--- src/rtl/acia_rx.sv ---
// acia_rx -- receive half of a 6551-style ACIA.
//
// The RX line is oversampled at OVERSAMPLE x the baud rate. The receiver
// recovers 1 start bit, 8 data bits (LSB first), an optional parity bit and
// the first stop bit. The received byte and its status flags are held for
// the host until it acknowledges them with RXREAD.
//
// Parameters:
//   OVERSAMPLE   BCLK ticks per bit (power of 2, >= 8)
//   SYNC_STAGES  flip-flops in the RX input synchroniser (2 or 3)
//
// Ports:
//   BCLK     in   16x baud clock, the only clock
//   RESET    in   active-low reset, synchronous to BCLK
//   RX       in   serial input, asynchronous, idles high
//   R_PME    in   parity enable
//   R_PMC    in   parity mode: 00 odd, 01 even, 10 mark, 11 space
//   R_SBN    in   stop-bit count select (only the first stop bit is checked)
//   RXREAD   in   one-cycle pulse: host has read RXDATA and status
//   RXDATA   out  last received byte
//   RXFULL   out  byte available
//   PERR     out  parity error on the byte in RXDATA
//   FERR     out  framing error (stop bit sampled low)
//   OVRN     out  a frame completed while RXFULL was set
//
// Build option:
//   ACIA_RX_MAJORITY_EN  each bit is the 2-of-3 majority of three adjacent
//                        samples; completion occurs one BCLK later.

module acia_rx #(
   parameter int unsigned OVERSAMPLE  = 16,
   parameter int unsigned SYNC_STAGES = 2
) (
   input  logic       BCLK,
   input  logic       RESET,
   input  logic       RX,
   input  logic       R_PME,
   input  logic [1:0] R_PMC,
   input  logic       R_SBN,
   input  logic       RXREAD,
   output logic [7:0] RXDATA,
   output logic       RXFULL,
   output logic       PERR,
   output logic       FERR,
   output logic       OVRN
);

   localparam int unsigned CW = $clog2(OVERSAMPLE);

`ifdef ACIA_RX_MAJORITY_EN
   // Decisions are taken one tick after the centre sample. The start decision
   // reloads the counter with 1 so the bit grid stays where the single-sample
   // build places it; only the decision edge moves.
   localparam logic [CW-1:0] START_PT   = CW'(OVERSAMPLE / 2);
   localparam logic [CW-1:0] BIT_PT     = '0;
   localparam logic [CW-1:0] START_LOAD = CW'(1);
`else
   localparam logic [CW-1:0] START_PT   = CW'(OVERSAMPLE / 2 - 1);
   localparam logic [CW-1:0] BIT_PT     = CW'(OVERSAMPLE - 1);
   localparam logic [CW-1:0] START_LOAD = '0;
`endif

   typedef enum logic [2:0] {IDLE, START, DATA, PARITY, STOP, BREAK} state_t;

   state_t                 state;
   logic [SYNC_STAGES-1:0] sync;
   logic                   rxs;
   logic                   samp;
   logic [CW-1:0]          tick;
   logic [2:0]             bit_cnt;
   logic [7:0]             shreg;
   logic                   perr_p;
   logic                   par_exp;
   logic                   unused_sbn;

   // Second stop bit is never checked; the idle state absorbs it.
   assign unused_sbn = R_SBN;

   always_ff @(posedge BCLK) begin
      if (!RESET) sync <= '1;
      else        sync <= {sync[SYNC_STAGES-2:0], RX};
   end

   assign rxs = sync[SYNC_STAGES-1];

`ifdef ACIA_RX_MAJORITY_EN
   // hist holds rxs from the two previous ticks, so at a decision edge the
   // three votes are ticks N-2, N-1 and N.
   logic [1:0] hist;

   always_ff @(posedge BCLK) begin
      if (!RESET) hist <= '1;
      else        hist <= {hist[0], rxs};
   end

   assign samp = (hist[1] & hist[0]) | (hist[1] & rxs) | (hist[0] & rxs);
`else
   assign samp = rxs;
`endif

   always_comb begin
      par_exp = 1'b0;
      case (R_PMC)
         2'b00:   par_exp = ~^shreg;
         2'b01:   par_exp = ^shreg;
         2'b10:   par_exp = 1'b1;
         default: par_exp = 1'b0;
      endcase
   end

   always_ff @(posedge BCLK) begin
      if (!RESET) begin
         state   <= IDLE;
         tick    <= '0;
         bit_cnt <= '0;
         shreg   <= '0;
         perr_p  <= 1'b0;
         RXDATA  <= '0;
         RXFULL  <= 1'b0;
         PERR    <= 1'b0;
         FERR    <= 1'b0;
         OVRN    <= 1'b0;
      end else begin
         // Host acknowledge; a completion later in this block overrides it.
         if (RXREAD) begin
            RXFULL <= 1'b0;
            PERR   <= 1'b0;
            FERR   <= 1'b0;
            OVRN   <= 1'b0;
         end

         case (state)
            IDLE: begin
               tick    <= '0;
               bit_cnt <= '0;
               if (!rxs) state <= START;
            end

            START: begin
               tick <= tick + CW'(1);
               if (tick == START_PT) begin
                  if (samp) begin
                     state <= IDLE;
                  end else begin
                     tick   <= START_LOAD;
                     perr_p <= 1'b0;
                     state  <= DATA;
                  end
               end
            end

            // The tick counter wraps naturally, so each bit window is
            // exactly OVERSAMPLE ticks long.
            DATA: begin
               tick <= tick + CW'(1);
               if (tick == BIT_PT) begin
                  shreg   <= {samp, shreg[7:1]};
                  bit_cnt <= bit_cnt + 3'd1;
                  if (bit_cnt == 3'd7) state <= R_PME ? PARITY : STOP;
               end
            end

            PARITY: begin
               tick <= tick + CW'(1);
               if (tick == BIT_PT) begin
                  if (samp != par_exp) perr_p <= 1'b1;
                  state <= STOP;
               end
            end

            STOP: begin
               tick <= tick + CW'(1);
               if (tick == BIT_PT) begin
                  if (!RXFULL || RXREAD) begin
                     RXDATA <= shreg;
                     RXFULL <= 1'b1;
                     PERR   <= perr_p;
                     FERR   <= ~samp;
                     OVRN   <= 1'b0;
                  end else begin
                     OVRN   <= 1'b1;
                  end
                  state <= samp ? IDLE : BREAK;
               end
            end

            // A line held low must go high before another start is accepted.
            BREAK: begin
               tick <= '0;
               if (rxs) state <= IDLE;
            end

            default: state <= IDLE;
         endcase
      end
   end

endmodule
--- config.mk ---
export PLATFORM = asap7
export DESIGN_NAME = acia_rx
export DESIGN_NICKNAME = d
export VERILOG_FILES = /design/src/rtl/acia_rx.sv
export SDC_FILE = /design/constraint.sdc
export NUM_CORES = 1
export LEC_CHECK = 0
export ABC_AREA = 1
export BUFFER_PORTS_ARGS = -buffer_cell BUFx2_ASAP7_75t_R
export CAP_MARGIN = 20
export CORE_ASPECT_RATIO = 1.75
export CORE_MARGIN = 0.5
export CORE_UTILIZATION = 40
export CORNER = TC
export CTS_CLUSTER_SIZE = 24
export DETAILED_ROUTE_END_ITERATION = 10
export PLACE_DENSITY_LB_ADDON = 0.3
export SETUP_SLACK_MARGIN = 5.0
export SYNTH_ARGS = -nofsm -noshare
export SYNTH_HDL_FRONTEND = slang
export SYNTH_SLANG_ARGS = --single-unit
export TNS_END_PERCENT = 100
--- constraint.sdc ---
# times in ps, capacitances in fF
create_clock -name BCLK -period 280 [get_ports BCLK]
set_input_delay 84 -clock BCLK [delete_from_list [all_inputs] [get_ports BCLK]]
set_output_delay 84 -clock BCLK [all_outputs]
set_load 0.5 [all_outputs]
--- asap7_excerpts/config.mk ---
# Some lines of asap7/config.mk
# The design's config.mk overrides what is set with ?=.
export DONT_USE_CELLS          = *x1p*_ASAP7* *xp*_ASAP7*
export DONT_USE_CELLS          += SDF* ICG*
export MIN_ROUTING_LAYER       ?= M2
export MIN_CLK_ROUTING_LAYER   ?= M4
export MAX_ROUTING_LAYER       ?= M7
--- asap7_excerpts/tech.lef ---
# Some lines of asap7/lef/asap7_tech_1x_201209.lef
LAYER M1
  TYPE ROUTING ;
  DIRECTION VERTICAL ;
  PITCH 0.036 ;
  WIDTH 0.018 ;
END M1
LAYER M2
  TYPE ROUTING ;
  DIRECTION HORIZONTAL ;
  WIDTH 0.018 ;
  PITCH 0.045 0.036 ;
END M2
LAYER M3
  TYPE ROUTING ;
  DIRECTION VERTICAL ;
  PITCH 0.036 ;
  WIDTH 0.018 ;
END M3
LAYER M4
  TYPE ROUTING ;
  DIRECTION HORIZONTAL ;
  PITCH 0.048 ;
  WIDTH 0.024 ;
END M4
LAYER M5
  TYPE ROUTING ;
  DIRECTION VERTICAL ;
  PITCH 0.048 ;
  WIDTH 0.024 ;
END M5
LAYER M6
  TYPE ROUTING ;
  DIRECTION HORIZONTAL ;
  PITCH 0.064 ;
  WIDTH 0.032 ;
END M6
LAYER M7
  TYPE ROUTING ;
  DIRECTION VERTICAL ;
  PITCH 0.064 ;
  WIDTH 0.032 ;
  TYPE ROUTING ;
  DIRECTION VERTICAL ;
END M7
# Some lines of asap7/lef/asap7sc7p5t_28_R_1x_220121a.lef
SITE asap7sc7p5t
  CLASS CORE ;
  SIZE 0.054 BY 0.270 ;
END asap7sc7p5t
--- asap7_excerpts/setRC.tcl ---
# Some lines of asap7/setRC.tcl
# kohm/um and fF/um, for estimates until the routed wires are extracted.
set_layer_rc -layer M2 -resistance 4.62311E-02 -capacitance 1.84542E-01
set_layer_rc -layer M3 -resistance 3.63251E-02 -capacitance 1.53955E-01
set_layer_rc -layer M4 -resistance 2.03083E-02 -capacitance 1.89434E-01
set_layer_rc -layer M5 -resistance 1.93005E-02 -capacitance 1.71593E-01
set_layer_rc -layer M6 -resistance 1.18619E-02 -capacitance 1.76146E-01
set_layer_rc -layer M7 -resistance 1.25311E-02 -capacitance 1.47030E-01
set_wire_rc -signal -resistance 3.23151E-02 -capacitance 1.73323E-01
set_wire_rc -clock -resistance 5.13971E-02 -capacitance 1.44549E-01
--- asap7_excerpts/cells.lib ---
/* An excerpt, not the whole library; the values are those that the flow read. Cells: for some kinds
   of gate, the type with the most total area after synthesis. Some cells of the worst setup path
   after synthesis are included. Delay tables are given for some arcs of that path. Units and
   nominal conditions, the same in each file, are given once. Other cells, attributes and tables are
   omitted. */
/* asap7/lib/NLDM/asap7sc7p5t_AO_RVT_TT_nldm_211120.lib.gz */
library (asap7sc7p5t_AO_RVT_TT_nldm_211120) {
  delay_model : table_lookup;
  capacitive_load_unit (1,ff);
  leakage_power_unit : "1pW";
  time_unit : "1ps";
  voltage_unit : "1V";
  nom_temperature : 25;
  nom_voltage : 0.7;
  operating_conditions (PVT_0P7V_25C) {
    process : 1;
    temperature : 25;
    voltage : 0.7;
  }
  cell (AOI21x1_ASAP7_75t_R) {
    area : 0.11664;
    leakage_power () {
      value : 126.959;
    }
    pin (Y) {
      direction : output;
      function : "(!A1 * !B) + (!A2 * !B)";
    }
    pin (A1) {
      direction : input;
      capacitance : 1.11252;
      rise_capacitance : 1.09883;
      fall_capacitance : 1.11252;
    }
    pin (A2) {
      direction : input;
      capacitance : 0.963289;
      rise_capacitance : 0.963289;
      fall_capacitance : 0.962465;
    }
    pin (B) {
      direction : input;
      capacitance : 1.13437;
      rise_capacitance : 1.13437;
      fall_capacitance : 1.1324;
    }
  }
}
/* asap7/lib/NLDM/asap7sc7p5t_INVBUF_RVT_TT_nldm_220122.lib.gz */
library (asap7sc7p5t_INVBUF_RVT_TT_nldm_211120) {
  lu_table_template (delay_template_7x7_x1) {
    variable_1 : input_net_transition;
    variable_2 : total_output_net_capacitance;
  }
  cell (INVx1_ASAP7_75t_R) {
    area : 0.04374;
    leakage_power () {
      value : 51.1588;
    }
    pin (Y) {
      direction : output;
      function : "!A";
    }
    pin (A) {
      direction : input;
      capacitance : 0.619928;
      rise_capacitance : 0.619928;
      fall_capacitance : 0.619647;
    }
  }
  cell (INVx2_ASAP7_75t_R) {
    area : 0.05832;
    pin (Y) {
      direction : output;
      function : "!A";
      timing () {
        related_pin : "A";
        timing_sense : negative_unate;
        timing_type : combinational;
        cell_fall (delay_template_7x7_x1) {
          index_1 ("5, 10, 20, 40, 80, 160, 320");
          index_2 ("1.44, 2.88, 5.76, 11.52, 23.04, 46.08, 92.16");
          values ( \
            "5.72438, 8.12161, 12.8499, 22.1735, 40.862, 78.2716, 153.012", \
            "7.30973, 9.83937, 14.5092, 23.8839, 42.5137, 79.938, 154.639", \
            "9.59509, 12.9774, 18.1067, 27.4291, 46.1422, 83.5147, 158.124", \
            "12.5998, 17.2747, 24.2315, 34.7631, 53.3924, 90.5851, 165.239", \
            "16.4394, 22.9061, 32.6405, 46.77, 67.9027, 104.956, 179.416", \
            "21.1929, 30.1373, 43.4081, 62.7872, 91.71, 134.283, 208.809", \
            "26.7563, 38.9331, 57.5861, 84.5454, 124.127, 182.486, 267.653" \
          );
        }
      }
    }
    pin (A) {
      direction : input;
      capacitance : 1.19281;
      rise_capacitance : 1.19281;
      fall_capacitance : 1.19161;
    }
  }
}
/* asap7/lib/NLDM/asap7sc7p5t_SEQ_RVT_TT_nldm_220123.lib */
library (asap7sc7p5t_SEQ_RVT_TT_nldm_220123) {
  lu_table_template (delay_template_7x7) {
    variable_1 : input_net_transition;
    variable_2 : total_output_net_capacitance;
  }
  cell (DFFHQNx1_ASAP7_75t_R) {
    area : 0.2916;
    leakage_power () {
      value : 229.737;
    }
    pin (QN) {
      direction : output;
      function : "IQN";
      timing () {
        related_pin : "CLK";
        timing_sense : non_unate;
        timing_type : rising_edge;
        cell_rise (delay_template_7x7) {
          index_1 ("5, 10, 20, 40, 80, 160, 320");
          index_2 ("0.72, 1.44, 2.88, 5.76, 11.52, 23.04, 46.08");
          values ( \
            "46.8856, 51.7585, 59.6949, 73.0025, 96.6372, 142.289, 233.065", \
            "48.6113, 53.4897, 61.4278, 74.7336, 98.3684, 144.016, 234.801", \
            "51.8696, 56.7494, 64.6866, 77.9935, 101.628, 147.28, 238.056", \
            "57.2704, 62.1524, 70.0953, 83.3979, 107.046, 152.682, 243.462", \
            "64.7174, 69.5804, 77.5282, 90.8352, 114.478, 160.117, 250.894", \
            "74.8327, 79.7006, 87.6505, 100.964, 124.6, 170.263, 261.046", \
            "88.0252, 92.9301, 100.866, 114.184, 137.832, 183.475, 274.383" \
          );
        }
      }
    }
    pin (CLK) {
      direction : input;
      capacitance : 0.474736;
      rise_capacitance : 0.474467;
      fall_capacitance : 0.474736;
    }
    pin (D) {
      direction : input;
      capacitance : 0.558822;
      rise_capacitance : 0.558822;
      fall_capacitance : 0.555706;
    }
    ff (IQN,IQNN) {
      clocked_on : "CLK";
      next_state : "!D";
    }
  }
}
/* asap7/lib/NLDM/asap7sc7p5t_SIMPLE_RVT_TT_nldm_211120.lib.gz */
library (asap7sc7p5t_SIMPLE_RVT_TT_nldm_211120) {
  cell (NOR2x1_ASAP7_75t_R) {
    area : 0.08748;
    leakage_power () {
      value : 82.0628;
    }
    pin (Y) {
      direction : output;
      function : "(!A * !B)";
    }
    pin (A) {
      direction : input;
      capacitance : 1.00136;
      rise_capacitance : 0.963743;
      fall_capacitance : 1.00136;
    }
    pin (B) {
      direction : input;
      capacitance : 1.01718;
      rise_capacitance : 1.01718;
      fall_capacitance : 1.01471;
    }
  }
}
The excerpt's cells in the synthesized netlist
cells by type
  library cell      count  area of all instances (um^2)
  DFFHQNx1          33     9.623
  AOI21x1           17     1.983
  NOR2x1            20     1.750
  INVx1             32     1.400
  INVx2             2      0.117
  other types (23)  90     10.002
  all cells         194    24.873

Slew, load and delay along the worst setup path after synthesis
OpenSTA, ideal clock, no wires.

launch
  path kind = flip-flop to flip-flop
  launch clock arrival = 0.0 ps

arcs
  library cell  timing arc  transitions  input transition (ps)  load capacitance (fF)  cell delay (ps)  arrival at the output (ps)
  DFFHQNx1      CLK->QN     rise->rise   0.0                    5.45                   69.9             69.9
  INVx2         A->Y        rise->fall   58.2                   3.33                   21.1             91.0
  AND3x4        A->Y        fall->fall   23.8                   4.30                   31.8             122.8
  INVx1         A->Y        fall->rise   14.7                   1.11                   11.8             134.6
  AO21x1        B->Y        rise->rise   14.1                   1.95                   21.9             156.5
  AOI21x1       A2->Y       rise->fall   21.5                   4.81                   23.6             180.1
  OR3x1         B->Y        fall->fall   37.0                   0.96                   36.0             216.1
  AOI21x1       A2->Y       fall->rise   14.1                   0.56                   12.0             228.1

end of the path
  data arrival time = 228.1 ps
  data required time = 258.6 ps
  slack = 30.6 ps

==> impl_results.md <==
- Status: completed
- Combinational share of power: 11.2%
- Storage element area: 9.64 um2
- Layout Skew: 5.31 ps
- Non-filler instance count after layout: 299
- Top-area cell type share of the netlist area: 38.7%
- Clk Latency, worst-skew pair: 53 ps
- Req. time, crit path: 332 ps
- Initial Util: 41.2%
- # rows: 38
- Worst Path Class, Setup: flip-flop to flip-flop
- M3 WL: 224 um
- DR pass1 iterations: 4
- CTS Buf Count: 5
- Setup ws final: 17.4 ps
- CP arrival: 315 ps
- Most frequent cells in the layout: 32 x DFFHQNx1, 32 x INVx1, 23 x BUFx2
- CTS tree: built
- Seq cells post-synth: 33
- Pint: 240 uW
- Overflow after GRT: 0
- RSZ-0062 raised after global routing: no
- Fill count: 341
- Mapped Nets: 202
- DIE HEIGHT: 11.4 um
- Max-Cap Viols: 0
- Largest cells by area after synthesis: DFFHQNx1 39%, AOI21x1 8.0%, NOR2x1 7.0%
- Cell count after placement: 291
- Largest net degree at the start of global routing: 12
- Reg clk slew, reported paths: 32 ps
- Post-DP HPWL: 315 um
- WL M4: 17 um
- Final period util: 93.8%
- Flop pwr share: 46.2%
- Worst Tran Pin Value: 82.3 ps
- Ant diodes: 0
- Critical Path Sink Type: flip-flop
- P_leak: 27.9 nW
- CP Launch Type: flip-flop
- GR Util All Layers: 6.89%
- Mean area per synthesized cell: 0.128 um2
- # DRC: 0
- Fin. max-slew vios: 0
- P_sw: 73.4 uW
- Final nets: 230
- F_max: 3810 MHz
- Die Wd: 6.96 um
- Vias in the first global route: 1661
- Switch share: 23.4%
- DRT Wirelength: 384 um
- WL M2: 130 um
- Synthesized instance count: 194
- Post CTS Setup Buffer Count: 0
- Drt wl/cell: 1.28 um
- Min-delay worst type: flip-flop to flip-flop
- CTS max path bufs: 2
- Post-synthesis sequential area ratio: 38.7%
- Warning count from the yosys run: 1
- Global-route wire length before repair: 700 um
- Multi-input logic area: 13.3 um2
- Clock Root Buffer: BUFx2
- Peak supply drop: 8330 uV
- Crit path time final: 263 ps
- H-Tree Depth: 2
- Vias: 1567
- Power Dens Cells: 10500 mW/mm2
- Count of cell types in the netlist: 28
- Hold Violations, Final: 0
- Share of layout cells above drive strength 1: 35.0%
- Via-to-Cell Ratio: 5.24
- Pre-CTS WS: 12.4 ps
- Clock Sinks: 33
- CP max FO: 9
- Iter 0 DRT Violations: 31
- Core area: 60.4 um2
- Num ports: 20
- Clk pwr share: 42.6%
- Synth-to-layout area growth: 20.3%
- Port Buffer Count: 18
- Area leader, netlist: DFFHQNx1
- Mapped Area: 24.9 um2
- Die ar.: 79.6 um2
- Fin Setup TNS: 0 ps
- Placer congestion estimate: 0.479
- Final setup fails: 0
- Max-slew headroom: 74.3%
- Post-route ant nets: 0
==> layer usage <==
metal | vias up | track usage (%) | share of wire [%]
M6 | 0 | 0 | 0
M3 | 41 | 15.9 | 58
M2 | 830 | 11.9 | 34
M1 | 683 | - | -
M4 | 13 | 2.45 | 4.4
M5 | 0 | 3.02 | 3.1
M7 | - | 0 | 0
==> per-stage QoR <==
stage	hold WS, ps	power, mW	cell area [um2]	utilization [%]
after CTS	45.3	0.317	29.9	49.4
after floorplan	45.7	0.181	24.9	-
final	45.1	0.314	29.9	49.6
after global routing	45.2	0.322	29.9	49.6
after detailed placement	46.3	0.186	28.6	47.4
after global placement	45.9	0.186	28.6	47.4
==> power groups by stage <==
stage / clock network (mW) / logic (mW) / registers [mW]
floorplan: 0 / 0.0297 / 0.151
global placement: 0 / 0.0349 / 0.151
detailed placement: 0 / 0.0350 / 0.151
CTS: 0.136 / 0.0351 / 0.145
global route: 0.140 / 0.0372 / 0.145
finish: 0.134 / 0.0351 / 0.145
==> sequential cells by signal, summed over array words and instances (netlist names) <==
| signal | flops |
|---|---|
| OVRN | 1 |
| tick | 4 |
| RXDATA | 8 |
| PERR | 1 |
| RXFULL | 1 |
| sync | 2 |
| FERR | 1 |
| shreg | 8 |
| perr_p | 1 |
| bit_cnt | 3 |
| state | 3 |
==> kinds of logic after synthesis <==
group	synth area share, %
AOI/OAI and AO/OA	25.4
and+or+nand+nor	22.2
buffers and inverters	7.91
DFF	38.7
xor gates and xnor gates	5.80
==> layout make-up <==
type	count	area share, %
Sequential cell	33	32.2
Clock buffer	8	4.04
Inverter	35	5.36
Multi-Input combinational cell	122	44.6
Timing Repair Buffer	25	6.43
Tap cell	76	7.40
==> worst paths after layout <==
path | from | endpoint | slack [ps] | depth (start not counted)
worst max-delay path | tick[0]$_SDFFE_PN0P_ | RXDATA[7]$_SDFFE_PN0P_ | 17 | 8
worst min register to register | sync[0]$_SDFF_PN1_ | sync[1]$_SDFF_PN1_ | 45 | 1
worst max register to register | tick[0]$_SDFFE_PN0P_ | RXDATA[7]$_SDFFE_PN0P_ | 17 | 8
worst min-delay path | sync[0]$_SDFF_PN1_ | sync[1]$_SDFF_PN1_ | 45 | 1
==> worst max-delay path, stage by stage, from the launching register on <==
cell and delay (ps):
DFFHQNx1 72, NOR2x2 23, NAND2x2 19, NOR2x2 19
AND2x4 25, OA21x2 24, NAND2x2 33, NOR2x1 18
AO21x2 27
==> timing repair <==
action                                  CTS  global route
hold buffers                              0             0
endpoints found under the hold margin     0             0
endpoints found under the setup margin    0             6
resized for setup                         0             2
==> cells in the mapped netlist <==
cell type / n
AO21x1: 15
NOR2x2: 2
NOR2x1: 20
AO21x2: 9
OAI21x1: 5
XOR2x2: 6
NAND2x2: 2
AOI221x1: 2
AND2x4: 1
DFFHQNx1: 33
OR3x1: 4
AOI211x1: 1
AND3x4: 2
OA21x2: 7
AND2x2: 5
AND3x1: 8
AOI21x1: 17
XNOR2x2: 3
OR4x1: 2
NAND2x1: 6
INVx1: 32
INVx2: 2
BUFx2: 3
BUFx6f: 1
OR2x2: 1
NAND3x1: 2
OA211x2: 2
INVx4: 1
No activity file was read; power rests on OpenSTA's default activity.
